Note: the PDK is modified. The flow below ran on ASAP7 with modified .lib files, in which the cells' delays, pin capacitances and power were randomly rescaled. The results are therefore not those of the original ASAP7. The other PDK files (.lef, .gds, wire RC) are unchanged.

$ cat config.mk
export PLATFORM = asap7
export DESIGN_NAME = mem_access_unit
export DESIGN_NICKNAME = d
export VERILOG_FILES = /design/src/rtl/mem_access_unit.sv
export SDC_FILE = /design/constraint.sdc
export NUM_CORES = 1
export LEC_CHECK = 0
export BUFFER_PORTS_ARGS = -buffer_cell BUFx2_ASAP7_75t_R
export CAP_MARGIN = 25
export CORE_MARGIN = 1.2
export CORE_UTILIZATION = 60
export CORNER = WC
export CTS_CLUSTER_SIZE = 40
export DETAILED_ROUTE_END_ITERATION = 12
export PLACE_DENSITY = 0.95
export REMOVE_ABC_BUFFERS = 1
export SLEW_MARGIN = 10
export SYNTH_ARGS = -nofsm -noshare
export SYNTH_HDL_FRONTEND = slang
export SYNTH_SLANG_ARGS = --single-unit
export WC_NLDM_LIB_FILES = /design/modified/asap7sc7p5t_AO_RVT_SS_nldm_211120.lib /design/modified/asap7sc7p5t_INVBUF_RVT_SS_nldm_220122.lib /design/modified/asap7sc7p5t_OA_RVT_SS_nldm_211120.lib /design/modified/asap7sc7p5t_SIMPLE_RVT_SS_nldm_211120.lib /design/modified/asap7sc7p5t_SEQ_RVT_SS_nldm_220123.lib
$ cat constraint.sdc
# times in ps, capacitances in fF
create_clock -name clk -period 1265 [get_ports clk]
set_input_delay 63.25 -clock clk [delete_from_list [all_inputs] [get_ports clk]]
set_output_delay 63.25 -clock clk [all_outputs]
set_load 5 [all_outputs]
$ cat src/rtl/mem_access_unit.sv
// Load/store unit between the RV32I datapath and a single-ported memory.
// Issues word-aligned requests with byte enables and returns extended load data.
module mem_access_unit #(
    parameter int TIMEOUT = 255
) (
    input  logic        clk,
    input  logic        rst,
    input  logic        req_valid,
    input  logic        req_write,
    input  logic [2:0]  req_funct3,
    input  logic [31:0] req_addr,
    input  logic [31:0] req_wdata,
    output logic        req_ready,
    output logic        rsp_valid,
    output logic [31:0] rsp_rdata,
    output logic        rsp_err,
    output logic [1:0]  rsp_err_code,
    output logic        mem_read,
    output logic        mem_write,
    output logic [31:0] mem_address,
    output logic [31:0] mem_wdata,
    output logic [3:0]  mem_byte_enable,
    input  logic [31:0] mem_rdata,
    input  logic        mem_resp
);

    localparam logic [1:0] ERR_NONE     = 2'b00;
    localparam logic [1:0] ERR_MISALIGN = 2'b01;
    localparam logic [1:0] ERR_TIMEOUT  = 2'b10;
    localparam logic [1:0] ERR_FUNCT3   = 2'b11;

    typedef enum logic [1:0] {IDLE, ACCESS, RESP} state_t;

    typedef struct packed {
        logic       write;
        logic [2:0] funct3;
        logic [1:0] offset;
    } ctx_t;

    state_t      state, state_nxt;
    ctx_t        ctx_q, ctx_in;
    logic [31:0] cnt;
    logic        accept, legal, tmo_hit;
    logic [1:0]  chk_code;
    logic [3:0]  be_in;
    logic [31:0] wdata_in;
    logic [7:0]  byte_sel;
    logic [15:0] half_sel;
    logic [31:0] load_data;

    assign accept = req_valid && (state == IDLE);

    // Request decode: legality, alignment, lane mask and replicated store data.
    always_comb begin
        ctx_in = '{write: req_write, funct3: req_funct3, offset: req_addr[1:0]};
        legal  = 1'b0;
        case (req_funct3)
            3'b000, 3'b001, 3'b010: legal = 1'b1;
            3'b100, 3'b101:         legal = !req_write;
            default:                legal = 1'b0;
        endcase

        chk_code = ERR_NONE;
        if (!legal)
            chk_code = ERR_FUNCT3;
        else if (req_funct3[1:0] == 2'b01 && req_addr[0])
            chk_code = ERR_MISALIGN;
        else if (req_funct3[1:0] == 2'b10 && req_addr[1:0] != 2'b00)
            chk_code = ERR_MISALIGN;

        case (req_funct3[1:0])
            2'b00: begin
                be_in    = 4'b0001 << req_addr[1:0];
                wdata_in = {4{req_wdata[7:0]}};
            end
            2'b01: begin
                be_in    = 4'b0011 << req_addr[1:0];
                wdata_in = {2{req_wdata[15:0]}};
            end
            default: begin
                be_in    = 4'b1111;
                wdata_in = req_wdata;
            end
        endcase
    end

    always_comb begin
        byte_sel = mem_rdata[{ctx_q.offset, 3'b000} +: 8];
        half_sel = ctx_q.offset[1] ? mem_rdata[31:16] : mem_rdata[15:0];
        case (ctx_q.funct3)
            3'b000:  load_data = {{24{byte_sel[7]}}, byte_sel};
            3'b001:  load_data = {{16{half_sel[15]}}, half_sel};
            3'b100:  load_data = {24'b0, byte_sel};
            3'b101:  load_data = {16'b0, half_sel};
            default: load_data = mem_rdata;
        endcase
    end

    // Counter value TIMEOUT-1 marks the last allowed strobe cycle; mem_resp
    // in that same cycle still takes priority.
    always_comb begin
        tmo_hit = 1'b0;
        if (TIMEOUT != 0)
            tmo_hit = (state == ACCESS) && !mem_resp && (cnt == 32'(TIMEOUT - 1));
    end

    always_ff @(posedge clk or negedge rst) begin
        if (!rst)
            state <= IDLE;
        else
            state <= state_nxt;
    end

    always_comb begin
        state_nxt = state;
        req_ready = 1'b0;
        rsp_valid = 1'b0;
        case (state)
            IDLE: begin
                req_ready = 1'b1;
                if (accept)
                    state_nxt = (chk_code != ERR_NONE) ? RESP : ACCESS;
            end
            ACCESS: begin
                if (mem_resp || tmo_hit)
                    state_nxt = RESP;
            end
            RESP: begin
                rsp_valid = 1'b1;
                state_nxt = IDLE;
            end
            default: state_nxt = IDLE;
        endcase
    end

    assign rsp_err = rsp_valid && (rsp_err_code != ERR_NONE);

    // Memory outputs are zero outside ACCESS so error paths never touch memory.
    always_ff @(posedge clk or negedge rst) begin
        if (!rst) begin
            ctx_q           <= '0;
            cnt             <= '0;
            rsp_rdata       <= '0;
            rsp_err_code    <= ERR_NONE;
            mem_read        <= 1'b0;
            mem_write       <= 1'b0;
            mem_address     <= '0;
            mem_wdata       <= '0;
            mem_byte_enable <= '0;
        end else begin
            case (state)
                IDLE: begin
                    if (accept) begin
                        ctx_q        <= ctx_in;
                        cnt          <= '0;
                        rsp_err_code <= chk_code;
                        if (chk_code == ERR_NONE) begin
                            mem_read        <= !req_write;
                            mem_write       <= req_write;
                            mem_address     <= {req_addr[31:2], 2'b00};
                            mem_wdata       <= wdata_in;
                            mem_byte_enable <= be_in;
                        end else begin
                            rsp_rdata <= '0;
                        end
                    end
                end
                ACCESS: begin
                    cnt <= cnt + 32'd1;
                    if (mem_resp || tmo_hit) begin
                        mem_read        <= 1'b0;
                        mem_write       <= 1'b0;
                        mem_address     <= '0;
                        mem_wdata       <= '0;
                        mem_byte_enable <= '0;
                        if (mem_resp) begin
                            rsp_rdata <= ctx_q.write ? 32'd0 : load_data;
                        end else begin
                            rsp_rdata    <= '0;
                            rsp_err_code <= ERR_TIMEOUT;
                        end
                    end
                end
                default: ;
            endcase
        end
    end

endmodule

$ cat asap7_excerpts/config.mk
# Excerpt of asap7/config.mk
# The design's config.mk overrides what is set with ?=.
export DONT_USE_CELLS          = *x1p*_ASAP7* *xp*_ASAP7*
export DONT_USE_CELLS          += SDF* ICG*
export MIN_ROUTING_LAYER       ?= M2
export MIN_CLK_ROUTING_LAYER   ?= M4
export MAX_ROUTING_LAYER       ?= M7
$ cat asap7_excerpts/tech.lef
# Excerpt of asap7/lef/asap7_tech_1x_201209.lef
LAYER M2
  TYPE ROUTING ;
  DIRECTION HORIZONTAL ;
  WIDTH 0.018 ;
  PITCH 0.045 0.036 ;
END M2
LAYER M3
  TYPE ROUTING ;
  DIRECTION VERTICAL ;
  PITCH 0.036 ;
  WIDTH 0.018 ;
END M3
LAYER M4
  TYPE ROUTING ;
  DIRECTION HORIZONTAL ;
  PITCH 0.048 ;
  WIDTH 0.024 ;
END M4
LAYER M5
  TYPE ROUTING ;
  DIRECTION VERTICAL ;
  PITCH 0.048 ;
  WIDTH 0.024 ;
END M5
LAYER M6
  TYPE ROUTING ;
  DIRECTION HORIZONTAL ;
  PITCH 0.064 ;
  WIDTH 0.032 ;
END M6
LAYER M7
  TYPE ROUTING ;
  DIRECTION VERTICAL ;
  PITCH 0.064 ;
  WIDTH 0.032 ;
  TYPE ROUTING ;
  DIRECTION VERTICAL ;
END M7
# Excerpt of asap7/lef/asap7sc7p5t_28_R_1x_220121a.lef
SITE asap7sc7p5t
  CLASS CORE ;
  SIZE 0.054 BY 0.270 ;
END asap7sc7p5t
$ cat asap7_excerpts/setRC.tcl
# Excerpt of asap7/setRC.tcl
# kohm/um and fF/um, for estimates until the routed wires are extracted.
set_layer_rc -layer M2 -resistance 4.62311E-02 -capacitance 1.84542E-01
set_layer_rc -layer M3 -resistance 3.63251E-02 -capacitance 1.53955E-01
set_layer_rc -layer M4 -resistance 2.03083E-02 -capacitance 1.89434E-01
set_layer_rc -layer M5 -resistance 1.93005E-02 -capacitance 1.71593E-01
set_layer_rc -layer M6 -resistance 1.18619E-02 -capacitance 1.76146E-01
set_layer_rc -layer M7 -resistance 1.25311E-02 -capacitance 1.47030E-01
set_wire_rc -signal -resistance 3.23151E-02 -capacitance 1.73323E-01
set_wire_rc -clock -resistance 5.13971E-02 -capacitance 1.44549E-01
$ cat asap7_excerpts/modified/cells.lib
/* Modified .lib (not the original ASAP7 values) */
/* An excerpt, not the whole library; the values are the modified ones that the flow read. It holds,
   for a selection of cell families, the type with the most total area after synthesis of run 1. It
   also covers part of the worst setup path after layout of run 1. Some of that path's arcs have
   their delay table, with only the index points near the path's slews and loads. Of an arc's
   conditions, only those that set its delay on the path are kept. Further tables are examples, with
   their first few index points only. All files have the units and conditions of the first.
   Everything else is left out. */
/* /design/modified/asap7sc7p5t_AO_RVT_SS_nldm_211120.lib (modified) */
library (asap7sc7p5t_AO_RVT_SS_nldm_211120) {
  delay_model : table_lookup;
  capacitive_load_unit (1,ff);
  leakage_power_unit : "1pW";
  time_unit : "1ps";
  voltage_unit : "1V";
  nom_voltage : 0.63;
  lu_table_template (delay_template_7x7_x1) {
    variable_1 : input_net_transition;
    variable_2 : total_output_net_capacitance;
  }
  power_lut_template (power_template_7x7_x1) {
    variable_1 : input_transition_time;
    variable_2 : total_output_net_capacitance;
  }
  cell (AO32x1_ASAP7_75t_R) {
    area : 0.11664;
    leakage_power () {
      value : 1025.7;
    }
    pin (Y) {
      direction : output;
      function : "(A1 * A2 * A3) + (B1 * B2)";
      timing () {
        related_pin : "A1";
        timing_sense : positive_unate;
        timing_type : combinational;
        cell_rise (delay_template_7x7_x1) {
          index_1 ("5, 10");
          index_2 ("0.72, 1.44, 2.88");
          values ( \
            "26.5879, 31.4202, 39.8668", \
            "27.7064, 32.5511, 40.9689" \
          );
        }
      }
      internal_power () {
        related_pin : "B2";
        when : "(!A1 * !A2 * !A3 * B1)";
        rise_power (power_template_7x7_x1) {
          index_1 ("5, 10");
          index_2 ("0.72, 1.44");
          values ( \
            "0.0913867, 0.0942065", \
            "0.089829, 0.0927662" \
          );
        }
      }
    }
    pin (A1) {
      direction : input;
      capacitance : 0.392262;
      rise_capacitance : 0.389849;
      fall_capacitance : 0.392262;
    }
    pin (A2) {
      direction : input;
      capacitance : 0.321597;
      rise_capacitance : 0.321597;
      fall_capacitance : 0.319344;
    }
    pin (A3) {
      direction : input;
      capacitance : 0.362169;
      rise_capacitance : 0.362169;
      fall_capacitance : 0.358961;
    }
    pin (B1) {
      direction : input;
      capacitance : 0.348929;
      rise_capacitance : 0.348929;
      fall_capacitance : 0.348732;
    }
    pin (B2) {
      direction : input;
      capacitance : 0.313399;
      rise_capacitance : 0.313399;
      fall_capacitance : 0.309879;
    }
  }
}
/* /design/modified/asap7sc7p5t_INVBUF_RVT_SS_nldm_220122.lib (modified) */
library (asap7sc7p5t_INVBUF_RVT_SS_nldm_211120) {
  lu_table_template (delay_template_7x7_x1) {
    variable_1 : input_net_transition;
    variable_2 : total_output_net_capacitance;
  }
  power_lut_template (power_template_7x7_x1) {
    variable_1 : input_transition_time;
    variable_2 : total_output_net_capacitance;
  }
  cell (BUFx2_ASAP7_75t_R) {
    area : 0.0729;
    leakage_power () {
      value : 1338.99;
    }
    pin (Y) {
      direction : output;
      function : "A";
      internal_power () {
        related_pin : "A";
        rise_power (power_template_7x7_x1) {
          index_1 ("5, 10, 20");
          index_2 ("1.44, 2.88, 5.76");
          values ( \
            "0.167059, 0.174669, 0.180623", \
            "0.16475, 0.172104, 0.178122", \
            "0.159669, 0.1659, 0.172254" \
          );
        }
      }
    }
    pin (A) {
      direction : input;
      capacitance : 0.46598;
      rise_capacitance : 0.46598;
      fall_capacitance : 0.465865;
    }
  }
  cell (BUFx3_ASAP7_75t_R) {
    area : 0.08748;
    pin (Y) {
      direction : output;
      function : "A";
      timing () {
        related_pin : "A";
        timing_sense : positive_unate;
        timing_type : combinational;
        cell_fall (delay_template_7x7_x1) {
          index_1 ("10, 20, 40, 80");
          index_2 ("11.52, 23.04, 46.08, 92.16");
          values ( \
            "53.1779, 75.3377, 119.052, 206.173", \
            "57.4834, 79.6605, 123.358, 210.456", \
            "65.6081, 87.6273, 131.32, 218.404", \
            "78.9333, 101.081, 144.364, 231.396" \
          );
        }
      }
    }
    pin (A) {
      direction : input;
      capacitance : 0.54069;
      rise_capacitance : 0.540644;
      fall_capacitance : 0.54069;
    }
  }
  cell (INVx1_ASAP7_75t_R) {
    area : 0.04374;
    leakage_power () {
      value : 374.794;
    }
    pin (Y) {
      direction : output;
      function : "!A";
      timing () {
        related_pin : "A";
        timing_sense : negative_unate;
        timing_type : combinational;
        cell_fall (delay_template_7x7_x1) {
          index_1 ("40, 80, 160");
          index_2 ("2.88, 5.76");
          values ( \
            "31.605, 45.4138", \
            "43.5875, 60.7306", \
            "59.4915, 83.8255" \
          );
        }
      }
    }
    pin (A) {
      direction : input;
      capacitance : 0.474588;
      rise_capacitance : 0.474588;
      fall_capacitance : 0.474052;
    }
  }
}
/* /design/modified/asap7sc7p5t_OA_RVT_SS_nldm_211120.lib (modified) */
library (asap7sc7p5t_OA_RVT_SS_nldm_211120) {
  lu_table_template (delay_template_7x7_x1) {
    variable_1 : input_net_transition;
    variable_2 : total_output_net_capacitance;
  }
  cell (OA211x2_ASAP7_75t_R) {
    area : 0.11664;
    pin (Y) {
      direction : output;
      function : "(A1 * B * C) + (A2 * B * C)";
      timing () {
        related_pin : "C";
        timing_sense : positive_unate;
        timing_type : combinational;
        when : "(A1 * A2 * B)";
        cell_fall (delay_template_7x7_x1) {
          index_1 ("20, 40, 80, 160");
          index_2 ("1.44, 2.88, 5.76");
          values ( \
            "81.9479, 90.5051, 103.84", \
            "92.0429, 100.552, 113.949", \
            "112.521, 120.922, 134.324", \
            "148.468, 157.534, 171.448" \
          );
        }
      }
    }
    pin (A1) {
      direction : input;
      capacitance : 0.438942;
      rise_capacitance : 0.436552;
      fall_capacitance : 0.438942;
    }
    pin (A2) {
      direction : input;
      capacitance : 0.466961;
      rise_capacitance : 0.466961;
      fall_capacitance : 0.466524;
    }
    pin (B) {
      direction : input;
      capacitance : 0.353994;
      rise_capacitance : 0.353994;
      fall_capacitance : 0.349137;
    }
    pin (C) {
      direction : input;
      capacitance : 0.363901;
      rise_capacitance : 0.363901;
      fall_capacitance : 0.357221;
    }
  }
  cell (OA21x2_ASAP7_75t_R) {
    area : 0.10206;
    leakage_power () {
      value : 1472.45;
    }
    pin (Y) {
      direction : output;
      function : "(A1 * B) + (A2 * B)";
      timing () {
        related_pin : "A1";
        timing_sense : positive_unate;
        timing_type : combinational;
        cell_fall (delay_template_7x7_x1) {
          index_1 ("20, 40, 80");
          index_2 ("2.88, 5.76, 11.52, 23.04");
          values ( \
            "61.4653, 73.2692, 93.8669, 132.594", \
            "67.8727, 79.6865, 100.198, 138.902", \
            "78.7595, 90.8231, 111.615, 150.344" \
          );
        }
      }
    }
    pin (A1) {
      direction : input;
      capacitance : 0.497615;
      rise_capacitance : 0.493081;
      fall_capacitance : 0.497615;
    }
    pin (A2) {
      direction : input;
      capacitance : 0.526636;
      rise_capacitance : 0.526636;
      fall_capacitance : 0.525881;
    }
    pin (B) {
      direction : input;
      capacitance : 0.51566;
      rise_capacitance : 0.51566;
      fall_capacitance : 0.509781;
    }
  }
}
/* /design/modified/asap7sc7p5t_SIMPLE_RVT_SS_nldm_211120.lib (modified) */
library (asap7sc7p5t_SIMPLE_RVT_SS_nldm_211120) {
  lu_table_template (delay_template_7x7_x1) {
    variable_1 : input_net_transition;
    variable_2 : total_output_net_capacitance;
  }
  cell (AND2x2_ASAP7_75t_R) {
    area : 0.08748;
    leakage_power () {
      value : 1535.75;
    }
    pin (Y) {
      direction : output;
      function : "(A * B)";
      timing () {
        related_pin : "A";
        timing_sense : positive_unate;
        timing_type : combinational;
        cell_rise (delay_template_7x7_x1) {
          index_1 ("5, 10, 20");
          index_2 ("1.44, 2.88, 5.76");
          values ( \
            "28.3316, 34.0124, 44.018", \
            "29.7593, 35.4373, 45.4499", \
            "32.3821, 38.0424, 48.0519" \
          );
        }
      }
    }
    pin (A) {
      direction : input;
      capacitance : 0.425121;
      rise_capacitance : 0.425121;
      fall_capacitance : 0.415296;
    }
    pin (B) {
      direction : input;
      capacitance : 0.465869;
      rise_capacitance : 0.465394;
      fall_capacitance : 0.465869;
    }
  }
  cell (NAND2x1_ASAP7_75t_R) {
    area : 0.08748;
    leakage_power () {
      value : 764.925;
    }
    pin (Y) {
      direction : output;
      function : "(!A) + (!B)";
      timing () {
        related_pin : "A";
        timing_sense : negative_unate;
        timing_type : combinational;
        cell_rise (delay_template_7x7_x1) {
          index_1 ("5, 10");
          index_2 ("0.72, 1.44, 2.88");
          values ( \
            "12.6808, 16.7017, 24.5741", \
            "14.0737, 18.1291, 26.0342" \
          );
        }
      }
    }
    pin (A) {
      direction : input;
      capacitance : 0.878654;
      rise_capacitance : 0.878654;
      fall_capacitance : 0.847799;
    }
    pin (B) {
      direction : input;
      capacitance : 0.878222;
      rise_capacitance : 0.878134;
      fall_capacitance : 0.878222;
    }
  }
  cell (NOR2x1_ASAP7_75t_R) {
    area : 0.08748;
    leakage_power () {
      value : 811.518;
    }
    pin (Y) {
      direction : output;
      function : "(!A * !B)";
      timing () {
        related_pin : "A";
        timing_sense : negative_unate;
        timing_type : combinational;
        cell_rise (delay_template_7x7_x1) {
          index_1 ("5, 10");
          index_2 ("0.72, 1.44, 2.88");
          values ( \
            "13.9447, 18.5948, 27.7935", \
            "15.5768, 20.2614, 29.4979" \
          );
        }
      }
    }
    pin (A) {
      direction : input;
      capacitance : 0.836782;
      rise_capacitance : 0.812652;
      fall_capacitance : 0.836782;
    }
    pin (B) {
      direction : input;
      capacitance : 0.850532;
      rise_capacitance : 0.850532;
      fall_capacitance : 0.848999;
    }
  }
  cell (OR3x1_ASAP7_75t_R) {
    area : 0.08748;
    leakage_power () {
      value : 805.166;
    }
    pin (Y) {
      direction : output;
      function : "(A) + (B) + (C)";
      timing () {
        related_pin : "A";
        timing_sense : positive_unate;
        timing_type : combinational;
        cell_rise (delay_template_7x7_x1) {
          index_1 ("5, 10");
          index_2 ("0.72, 1.44");
          values ( \
            "21.3684, 26.7817", \
            "23.3056, 28.7456" \
          );
        }
      }
    }
    pin (A) {
      direction : input;
      capacitance : 0.450327;
      rise_capacitance : 0.450327;
      fall_capacitance : 0.44972;
    }
    pin (B) {
      direction : input;
      capacitance : 0.41894;
      rise_capacitance : 0.413533;
      fall_capacitance : 0.41894;
    }
    pin (C) {
      direction : input;
      capacitance : 0.419368;
      rise_capacitance : 0.412042;
      fall_capacitance : 0.419368;
    }
  }
  cell (TIEHIx1_ASAP7_75t_R) {
    area : 0.04374;
    leakage_power () {
      value : 0.598116;
    }
    pin (H) {
      direction : output;
      function : "1";
    }
  }
  cell (XOR2x2_ASAP7_75t_R) {
    area : 0.16038;
    leakage_power () {
      value : 2238.24;
    }
    pin (Y) {
      direction : output;
      function : "(A * !B) + (!A * B)";
      timing () {
        related_pin : "A";
        timing_sense : positive_unate;
        timing_type : combinational;
        when : "!B";
        cell_rise (delay_template_7x7_x1) {
          index_1 ("5, 10, 20");
          index_2 ("1.44, 2.88");
          values ( \
            "35.6363, 42.2231", \
            "37.2076, 43.7803", \
            "39.9145, 46.487" \
          );
        }
      }
    }
    pin (A) {
      direction : input;
      capacitance : 0.855728;
      rise_capacitance : 0.791342;
      fall_capacitance : 0.855728;
    }
    pin (B) {
      direction : input;
      capacitance : 0.910168;
      rise_capacitance : 0.910168;
      fall_capacitance : 0.902084;
    }
  }
}
/* /design/modified/asap7sc7p5t_SEQ_RVT_SS_nldm_220123.lib (modified) */
library (asap7sc7p5t_SEQ_RVT_SS_nldm_220123) {
  lu_table_template (delay_template_7x7) {
    variable_1 : input_net_transition;
    variable_2 : total_output_net_capacitance;
  }
  power_lut_template (passive_power_template_7x1) {
    variable_1 : input_transition_time;
  }
  cell (DFFASRHQNx1_ASAP7_75t_R) {
    area : 0.37908;
    leakage_power () {
      value : 1801.98;
    }
    pin (QN) {
      direction : output;
      function : "IQN";
      timing () {
        related_pin : "CLK";
        timing_sense : non_unate;
        timing_type : rising_edge;
        cell_rise (delay_template_7x7) {
          index_1 ("10, 20, 40");
          index_2 ("2.88, 5.76");
          values ( \
            "107.776, 132.098", \
            "111.839, 136.162", \
            "119.381, 143.712" \
          );
        }
      }
    }
    pin (CLK) {
      direction : input;
      capacitance : 0.334166;
      rise_capacitance : 0.334166;
      fall_capacitance : 0.333715;
      internal_power () {
        when : "(!D * !RESETN * !SETN * !QN)";
        rise_power (passive_power_template_7x1) {
          index_1 ("5, 10, 20");
          values ( \
            "0.180428, 0.179092, 0.176975" \
          );
        }
      }
    }
    pin (D) {
      direction : input;
      capacitance : 0.406414;
      rise_capacitance : 0.406414;
      fall_capacitance : 0.401704;
    }
    pin (RESETN) {
      direction : input;
      capacitance : 0.542099;
      rise_capacitance : 0.542099;
      fall_capacitance : 0.539821;
    }
    pin (SETN) {
      direction : input;
      capacitance : 0.790336;
      rise_capacitance : 0.790336;
      fall_capacitance : 0.789943;
    }
    ff (IQN,IQNN) {
      clear : "!SETN";
      clocked_on : "CLK";
      next_state : "!D";
      preset : "!RESETN";
    }
  }
}
Results with the modified .lib:
* Yosys cells after proc, flatten, opt, wreduce, memory -nomap -nowiden *
Cells that the tools add are included.

operators by class
  eq/ne operators = 17
  mux-type cells = 44
  reductions and logical operators = 26
  add/subtract/negate cells = 1
  shift operators = 3

operator list
  cell                                            number
  2-to-1 mux 32 bit                               11
  one-hot mux 32 bit (2 select lines)             5
  one-hot mux 32 bit (4 select lines)             1
  adder 32 x 1 -> 32 bit, second input constant   1
  == test 32 x 8 -> 1 bit, second input constant  1
  variable part select 32 x 6 -> 8 bit            1
  2-to-1 mux 16 bit                               1
  one-hot mux 4 bit (2 select lines)              2
  2-to-1 mux 2 bit                                7
  == test 3 bit, second input constant            4
  2-to-1 mux 4 bit                                3
  AND reduction 4 bit                             3
  2-to-1 mux 1 bit                                9
  one-hot mux 2 bit (2 select lines)              2
  nonzero test 2 bit                              4
  == test 3 x 1 -> 1 bit, second input constant   2
  logical AND 1 bit                               6
  logical NOT 2 bit                               3
  logical NOT 3 bit                               2
  inequality test 2 bit, second input constant    3
  one-hot mux 1 bit (2 select lines)              3
  AND reduction 2 bit                             3
  == test 2 x 1 -> 1 bit, second input constant   2
  == test 2 bit, second input constant            2
  8 further kinds                                 10

storage, ports and cells
  logic and storage cells = 103
  input port bits = 104
  flip-flop bits (word level) = 144
  output and inout port bits = 107

* Depth between registers and ports, before layout *
Gate-level depths: netlist of run 1.

  word-level depth = 9
  depth in mapped cells = 10
  gate-level depth less buffers = 6

* Least setup slack after synthesis of run 1 *
Ideal clock, no wire load.

  path kind = register to register
  start = register state[0]
  end = register mem_address[13]
  slack = 742.5 ps
  required time = 1229.2 ps
  stages on the path, launching flop included = 9
  arrival time = 486.7 ps
  period minus slack after synthesis = 522.5 ps
  cells stage by stage = DFFASRHQNx1 > INVx1 > OAI21x1 > NOR2x1 > OAI21x1 > BUFx6f > BUFx12f > AO32x1 > BUFx6f

between the ends
  word-level cells in the longest chain between the ends = 6
  elaborated cells between the ends (all ways) = 12
  classes of those cells = eq/ne (4); mux (1); reduce/logical (7)

RTL lines
  element                                   RTL line  text
  from (decl)                               40        state_t state, state_nxt;
  from (signal assigned)                    111       state <= state_nxt;
  == test 2 x 1 -> 1 bit                    104, 151
  logical AND 1 bit (2 in a row)            104       tmo_hit = (state == ACCESS) && !mem_resp && (cnt == 32'(TIMEOUT - 1));
  logical OR 1 bit                          170       if (mem_resp || tmo_hit) begin
  inequality test 2 x 1 -> 1 bit (no line)  -
  AND reduction 4 bit (no line)             -
  to (signal assigned)                      160       mem_address <= {req_addr[31:2], 2'b00};
  to (decl)                                 20        output logic [31:0] mem_address,

Parallel ways exist; a longest one is shown, timed or not.
A chain may end at the register's enable or synchronous reset.

* Final worst setup path of run 1 *
  start = register state[0]
  end = register rsp_rdata[31]

between the ends
  word-level cells in the longest chain between the ends = 6
  elaborated cells between the ends (all ways) = 12
  classes of those cells = eq/ne (4); mux (1); reduce/logical (7)

RTL lines
  element                                   RTL line  text
  == test 2 x 1 -> 1 bit                    104, 151
  logical AND 1 bit (2 in a row)            104
  logical OR 1 bit                          170
  inequality test 2 x 1 -> 1 bit (no line)  -
  AND reduction 4 bit (no line)             -
  to (signal assigned)                      177       rsp_rdata <= ctx_q.write ? 32'd0 : load_data;
  to (decl)                                 15        output logic [31:0] rsp_rdata,

Parallel ways exist; a longest one is shown, timed or not.

* Cells and area after synthesis of run 1, for the excerpt's cell types *
cells by type
  cell                           number  area (µm²)
  DFFASRHQNx1                    142     53.829
  AO32x1                         80      9.331
  BUFx2                          98      7.144
  INVx1                          150     6.561
  OA21x2                         42      4.287
  AND2x2                         36      3.149
  NAND2x1                        33      2.887
  OR3x1                          20      1.750
  OA211x2                        13      1.516
  NOR2x1                         10      0.875
  XOR2x2                         3       0.481
  BUFx3                          1       0.087
  TIEHIx1                        1       0.044
  types not in the excerpt (24)  232     27.075
  all cells                      861     119.017

* Worst setup path after layout of run 1, arc by arc *
Loads are pin plus wire capacitance. Wire resistance can move a delay away from a plain table lookup.

start of the path
  path kind = register to register
  clock arrival at the launching flip-flop = 142.5 ps

arc by arc
  cell         arc        transitions   input wire delay (ps)  input transition (ps)  fanout  load (fF)  cell delay (ps)
  DFFASRHQNx1  CLK to QN  rise to rise  0.0                    25.1                   6       4.16       124.4
  INVx1        A to Y     rise to fall  0.1                    89.2                   7       5.27       60.1
  OA21x2       A1 to Y    fall to fall  0.4                    71.8                   8       7.96       95.5
  OA211x2      C to Y     fall to fall  1.3                    72.4                   1       0.61       103.8
  BUFx3        A to Y     fall to fall  0.0                    27.7                   33      39.39      102.1
  OAI22x1      A2 to Y    fall to rise  23.7                   192.8                  1       0.69       58.8

end of the path
  arrival time = 712.7 ps
  required time = 1356.9 ps
  slack = 644.3 ps

Results with the modified .lib:
==> flow_summary.json, run 1 <==
{
  "outcome": "finished clean",
  "num_vias": 10250,
  "relSlewSlack": 0.2001,
  "first_iter_violations": 455,
  "worst_slack_ps": 644.3,
  "num_antenna_cells": 0,
  "crit_path_end_kind": "flip-flop",
  "fp.dieW_microns": 16.48,
  "postCtsSetupBuffers": 0,
  "hold_viol_final": 0,
  "cap_viol_max_count": 0,
  "placedInstanceArea_sq_um": 131.9,
  "core-area_sq_um": 193.3,
  "worst_clock_skew_ps": 9.421,
  "timing.critical_path.from_type": "flip-flop",
  "clock_latency_ps": 144,
  "data_arrival_time_of_the_critical_path_ps": 713,
  "reg2reg_from": "state[0]",
  "pre_cts_ws_ps": 667.9,
  "critPathCapture": "rsp_rdata[31]",
  "drcViolationCount": 0,
  "worst_ep_required_ps": 1357,
  "number_of_fillers_in_the_final_layout": 741,
  "fmax_mhz": 1611,
  "finalCritPeriodShare": 0.4907,
  "cell_count_final_fillers_out": 1358,
  "worst-r2r-cell-count": 5,
  "synthTopCellsByArea": "DFFASRHQNx1_ASAP7_75t_R, AO32x1_ASAP7_75t_R, BUFx2_ASAP7_75t_R",
  "globalRouteTotalUtil": 0.1370,
  "gp_routability_congestion": 0.6142,
  "synthesis.yosys.warnings": 1,
  "rsz0062_at_grt": "false",
  "cp_max_fo": 33,
  "holdPathStages": 4,
  "r2r-end": "rsp_rdata[31]",
  "grt_pass1_vias": 9328,
  "final_period_minus_worst_setup_slack_ps": 620.7,
  "timing.final.max_slew_violations": 0,
  "total_power_uw": 574.2,
  "grt_overflow_total": 0,
  "finish.instance_area_sq_um": 147.2,
  "dominantRegCellSynth": "DFFASRHQNx1_ASAP7_75t_R",
  "cts.root.buffer_cell": "BUFx4_ASAP7_75t_R",
  "worst_margin_pin_slew_ps": 256.0,
  "drt-total-wl_microns": 3149,
  "power_leakage_nw": 889.7,
  "cts.htree.levels": 4,
  "grt_first_pass_wirelength_microns": 4780,
  "power_density_normalized_to_cell_area_mw_per_mm2": 3902,
  "cts_buffers": 17,
  "report.final.setup_viol": 0,
  "dieHeight_microns": 16.48,
  "power.ir.vdd_worst_mv": 1.943,
  "tritoncts_clock_tree": "done",
  "cts.path.max_buffers": 2,
  "starting_density_of_the_core": 0.6156,
  "layout.core_utilization": 0.7612,
  "worstHoldPathType": "in2reg",
  "criticalPathCategory": "reg2reg",
  "yosysMostFrequentCell": "INVx1_ASAP7_75t_R",
  "via_per_inst": 7.551,
  "antenna_left": 0,
  "whs_ps": 3.445,
  "path_clk_slew_ps": 26,
  "netlist.top_cell.by_area": "DFFASRHQNx1_ASAP7_75t_R",
  "drtPass1Iterations": 4,
  "synth_area_sq_um": 119.0,
  "number_of_synthesized_register_bits": 142,
  "post_synthesis_cell_type_count": 37,
  "die_area_sq_um": 271.7,
  "areaGrowthSynthToFinish_pct": 23.66,
  "crit_path_start": "state[0]",
  "post_route_cells_drive_above_1_share": 0.3965,
  "regToRegSetupSlack_ps": 644,
  "post_syn_instances": 861,
  "synth-seq-area-share": 0.4523,
  "cts_sinks": 142,
  "wl_per_cell_microns": 2.319,
  "grt_start_max_net_pins": 78,
  "avgSynthCellArea_sq_um": 0.1382,
  "fin_tns_setup_ps": 0,
  "finish.net_count": 1348,
  "synth-async-reset-ratio": 1.000,
  "numPortBuffers": 208,
  "placement_row_count": 51,
  "io-pin-count": 211,
  "detailed_place_hpwl_microns": 1952,
  "synth_largest_type_area_fraction": 0.4523,
  "synth.top_cells.by_count": "INVx1_ASAP7_75t_R, DFFASRHQNx1_ASAP7_75t_R, BUFx2_ASAP7_75t_R, AO32x1_ASAP7_75t_R, AO21x1_ASAP7_75t_R",
  "dp.cells": 1192
}
-- power by group --
part	internal (mW)	switching [mW]	total, mW
sequential	0.124	0.0230	0.147
clock	0.0763	0.0367	0.113
combinational	0.133	0.180	0.314
total	0.333	0.240	0.574
-- layout make-up --
class,count,area (sq um),area share
sequential,142,53.83,0.3658
multi-input combinational,435,46.00,0.3126
timing repair buffer,353,26.08,0.1772
inverter,151,6.619,0.04498
tie,144,6.299,0.04280
clock buffer,23,4.651,0.03160
tap,102,2.974,0.02021
clock inverter,8,0.7144,0.004854
-- state kept, by name (all words and copies together) (netlist names) --
name and cells:
cnt 32, ctx_q 6, mem_address 30, mem_byte_enable 4, mem_read 1, mem_wdata 32, mem_write 1, rsp_err_code 2
rsp_rdata 32, state 2
-- worst min path at each step --
stage | from | to | slack, ps
after global placement | cnt[7] | cnt[7] | 91
after detailed placement | cnt[7] | cnt[7] | 90
final | mem_rdata[29] | rsp_rdata[29] | 3
after floorplan | rst | cnt[0] | 32
after global routing | mem_rdata[29] | rsp_rdata[29] | 0.05
after CTS | mem_rdata[27] | rsp_rdata[27] | 0.04
-- cell families (layout without fill, tap and decap cells) --
| logic type | Yosys count | after routing | share of synthesized area |
|---|---|---|---|
| buf+inv | 282 | 535 | 0.1605 |
| compound gates | 273 | 273 | 0.2589 |
| simple gates | 158 | 158 | 0.1223 |
| flops | 142 | 142 | 0.4523 |
| xor+xnor | 4 | 4 | 0.005390 |
| other cells | 2 | 144 | 0.0007350 |
-- worst max-delay path, cell delays in order, from the launching register on --
cell,delay [ps]
DFFASRHQNx1_ASAP7_75t_R,124
INVx1_ASAP7_75t_R,60
OA21x2_ASAP7_75t_R,95
OA211x2_ASAP7_75t_R,104
BUFx3_ASAP7_75t_R,102
OAI22x1_ASAP7_75t_R,59
-- metal layers --
| layer | up-vias | track usage | routed length [microns] |
|---|---|---|---|
| M1 | 3538 | - | - |
| M4 | 208 | 0.04161 | 494 |
| M5 | 2 | 0.04800 | 211 |
| M2 | 5292 | 0.2845 | 813 |
| M3 | 1214 | 0.2941 | 1630 |
| M6 | 0 | 0 | 0 |
| M7 | - | 0 | 0 |
-- placed cells by master (no fill, tap or decap), types with 12 or more instances in the layout --
cell | Yosys | routed
AO32x1_ASAP7_75t_R | 80 | 80
OA21x2_ASAP7_75t_R | 42 | 42
AND3x1_ASAP7_75t_R | 13 | 13
DFFASRHQNx1_ASAP7_75t_R | 142 | 142
TIEHIx1_ASAP7_75t_R | 1 | 142
BUFx2_ASAP7_75t_R | 98 | 341
AO21x1_ASAP7_75t_R | 56 | 56
OR4x1_ASAP7_75t_R | 12 | 12
OR2x2_ASAP7_75t_R | 12 | 12
OAI21x1_ASAP7_75t_R | 29 | 29
OAI22x1_ASAP7_75t_R | 25 | 25
INVx1_ASAP7_75t_R | 150 | 150
OA211x2_ASAP7_75t_R | 13 | 13
AND2x2_ASAP7_75t_R | 36 | 36
BUFx10_ASAP7_75t_R | 0 | 16
NAND2x1_ASAP7_75t_R | 33 | 33
OR3x1_ASAP7_75t_R | 20 | 20
AOI21x1_ASAP7_75t_R | 12 | 12
-- timing repair --
action | 4_1_cts | 5_1_grt
hold buffers | 126 | 9
endpoints found under the setup margin | 0 | 0
endpoints found under the hold margin | 163 | 9
Note: power is estimated with default switching activity, not from simulation.
==> run 2: changes to the inputs <==
- CORE_UTILIZATION: 60 -> 56
- clock period: 1265 -> 590 ps (I/O delays scaled with it)
Results with the modified .lib:
==> run 2 against run 1 <==
Against the previous run: clock skew rose by 1.8 ps; first-iteration DRC count fell by 10%; hold slack got worse by 1.0 ps; register-to-register slack got worse by 630 ps; total power rose by 140%; setup slack got worse by 630 ps; sequential power rose by 110%; combinational power rose by 150%; via count rose by 8.7%; maximum frequency rose by 7.9%; sequential cell count did not move; largest power group unchanged.
==> flow_summary.json, run 2 (synthesis gave the netlist of run 1 again) <==
{
  "starting_density_of_the_core": 0.5726,
  "reg2reg_from": "state[0]",
  "final_period_minus_worst_setup_slack_ps": 575.1,
  "layout_commonest_cell": "BUFx2_ASAP7_75t_R",
  "criticalPathCategory": "reg2reg",
  "clock_latency_ps": 145,
  "worst-r2r-cell-count": 6,
  "cts.htree.levels": 4,
  "cts_sinks": 142,
  "crit_path_start": "state[0]",
  "num_vias": 11150,
  "grt_overflow_total": 0,
  "globalRouteTotalUtil": 0.1478,
  "finalCritPeriodShare": 0.9748,
  "worst_clock_skew_ps": 11.24,
  "regToRegSetupSlack_ps": 15,
  "dieHeight_microns": 16.98,
  "worst_ep_required_ps": 699,
  "crit_buf_inv": 3,
  "timing.critical_path.slowest_stage_cell": "DFFASRHQNx1_ASAP7_75t_R",
  "power.net_switching_uw": 558.7,
  "swShare": 0.4138,
  "die_area_sq_um": 288.3,
  "r2r-end": "rsp_rdata[2]",
  "most-common-layout-cells": "BUFx2_ASAP7_75t_R, INVx1_ASAP7_75t_R, DFFASRHQNx1_ASAP7_75t_R, TIEHIx1_ASAP7_75t_R, AO32x1_ASAP7_75t_R",
  "min_to": "mem_wdata[20]",
  "placement_row_count": 53,
  "timing.final.max_slew_violations": 0,
  "power_density_normalized_to_cell_area_mw_per_mm2": 8500,
  "drtPass1Iterations": 5,
  "worstHoldPathType": "in2reg",
  "critPathMaxStageDelay_ps": 123,
  "via_per_inst": 7.414,
  "total_power_mw": 1.350,
  "cts_buffers": 17,
  "path_clk_slew_ps": 31,
  "reg_top3": "cnt x32, mem_wdata x32, rsp_rdata x32",
  "grt_pass1_vias": 10290,
  "finish.net_count": 1489,
  "io-pin-count": 211,
  "gp_routability_congestion": 0.5938,
  "crit_path_cell_trace": "INVx1, OA21x2, OA211x2, BUFx6f, OAI21x1, BUFx2",
  "worst_slack_ps": 14.87,
  "first_iter_violations": 409,
  "cp_max_fo": 33,
  "data_arrival_time_of_the_critical_path_ps": 684,
  "core-area_sq_um": 207.9,
  "holdPathStages": 5,
  "cellInternalPower_uw": 790.4,
  "crit_path_end_kind": "flip-flop",
  "grt_start_max_net_pins": 72,
  "critical-path-top-delay-family": "compound AO/OA/AOI/OAI gates",
  "whs_ps": 2.403,
  "drt-total-wl_microns": 3657,
  "tritoncts_clock_tree": "done",
  "power.ir.vdd_worst_mv": 3.685,
  "post_route_cells_drive_above_1_share": 0.4578,
  "cap_viol_max_count": 0,
  "rsz0062_at_grt": "false",
  "numPortBuffers": 208,
  "number_of_fillers_in_the_final_layout": 717,
  "report.final.setup_viol": 0,
  "hold_viol_final": 0,
  "antenna_left": 0,
  "num_antenna_cells": 0,
  "p_clk_frac": 0.194,
  "cts.root.buffer_cell": "BUFx4_ASAP7_75t_R",
  "pre_cts_ws_ps": 53.59,
  "detailed_place_hpwl_microns": 2022,
  "outcome": "finished clean",
  "worst_margin_pin_slew_ps": 246.9,
  "drcViolationCount": 0,
  "p_comb_frac": 0.575,
  "worstHoldStart": "req_wdata[4]",
  "areaGrowthSynthToFinish_pct": 33.47,
  "wl_per_cell_microns": 2.432,
  "fp.dieW_microns": 16.98,
  "power_leakage_nw": 1016,
  "cts.path.max_buffers": 2,
  "grt_first_pass_wirelength_microns": 5377,
  "relSlewSlack": 0.2283,
  "power.sequential.fraction": 0.230,
  "timing.critical_path.from_type": "flip-flop",
  "fmax_mhz": 1739
}
==> run 2: tightest hold or removal path: cells and delay by family <==
family / cells / cell delay, ps
AO/OA/AOI/OAI: 2 / 54
buffers and inverters: 3 / 95
==> run 2: what timing repair did <==
item	in CTS	in global routing
hold buffers	249	13
endpoints found under the hold margin	189	11
setup buffers	0	0
==> run 2: cell type report <==
type	count	area, sq um	share of cell area
Inverter	151	6.619	0.04167
Timing Repair Buffer	494	36.74	0.2313
Tap cell	106	3.091	0.01946
Tie cell	144	6.299	0.03965
Clock inverter	9	1.473	0.009270
Clock buffer	23	4.797	0.03020
Multi-Input combinational cell	435	46.00	0.2896
Sequential cell	142	53.83	0.3389
==> run 2: how the worst max path moves through the flow <==
stage | to | slack [ps] | cells past startpoint
floorplan | mem_address[10] | -303 | 5
global placement | cnt[31] | 67 | 5
detailed placement | cnt[31] | 54 | 5
CTS | rsp_rdata[2] | 35 | 6
global route | rsp_rdata[2] | 6 | 6
finish | rsp_rdata[2] | 15 | 6
==> run 2: stage by stage <==
stage	instances	area, sq um	utilization	setup TNS [ps]
global route	1504	158.8	0.7642	0
finish	1504	158.8	0.7642	0
CTS	1491	157.9	0.7596	0
detailed placement	1210	133.4	0.6417	0
global placement	1210	133.4	0.6417	0
floorplan	872	112.7	-	-26311
==> run 2: power groups by stage <==
| stage | combinational [mW] | sequential [mW] | clock [mW] |
|---|---|---|---|
| final | 0.777 | 0.311 | 0.262 |
| after global routing | 0.798 | 0.314 | 0.269 |
| after CTS | 0.745 | 0.305 | 0.259 |
| after detailed placement | 0.661 | 0.309 | 0 |
| after global placement | 0.652 | 0.307 | 0 |
| after floorplan | 0.473 | 0.311 | 0 |
==> run 2: per-layer routing <==
layer  GRT usage  wire length (microns)
M3        0.3262                   1929
M6             0                      0
M2        0.2836                    893
M4       0.05110                    603
M7             0                      0
M5       0.05859                    230
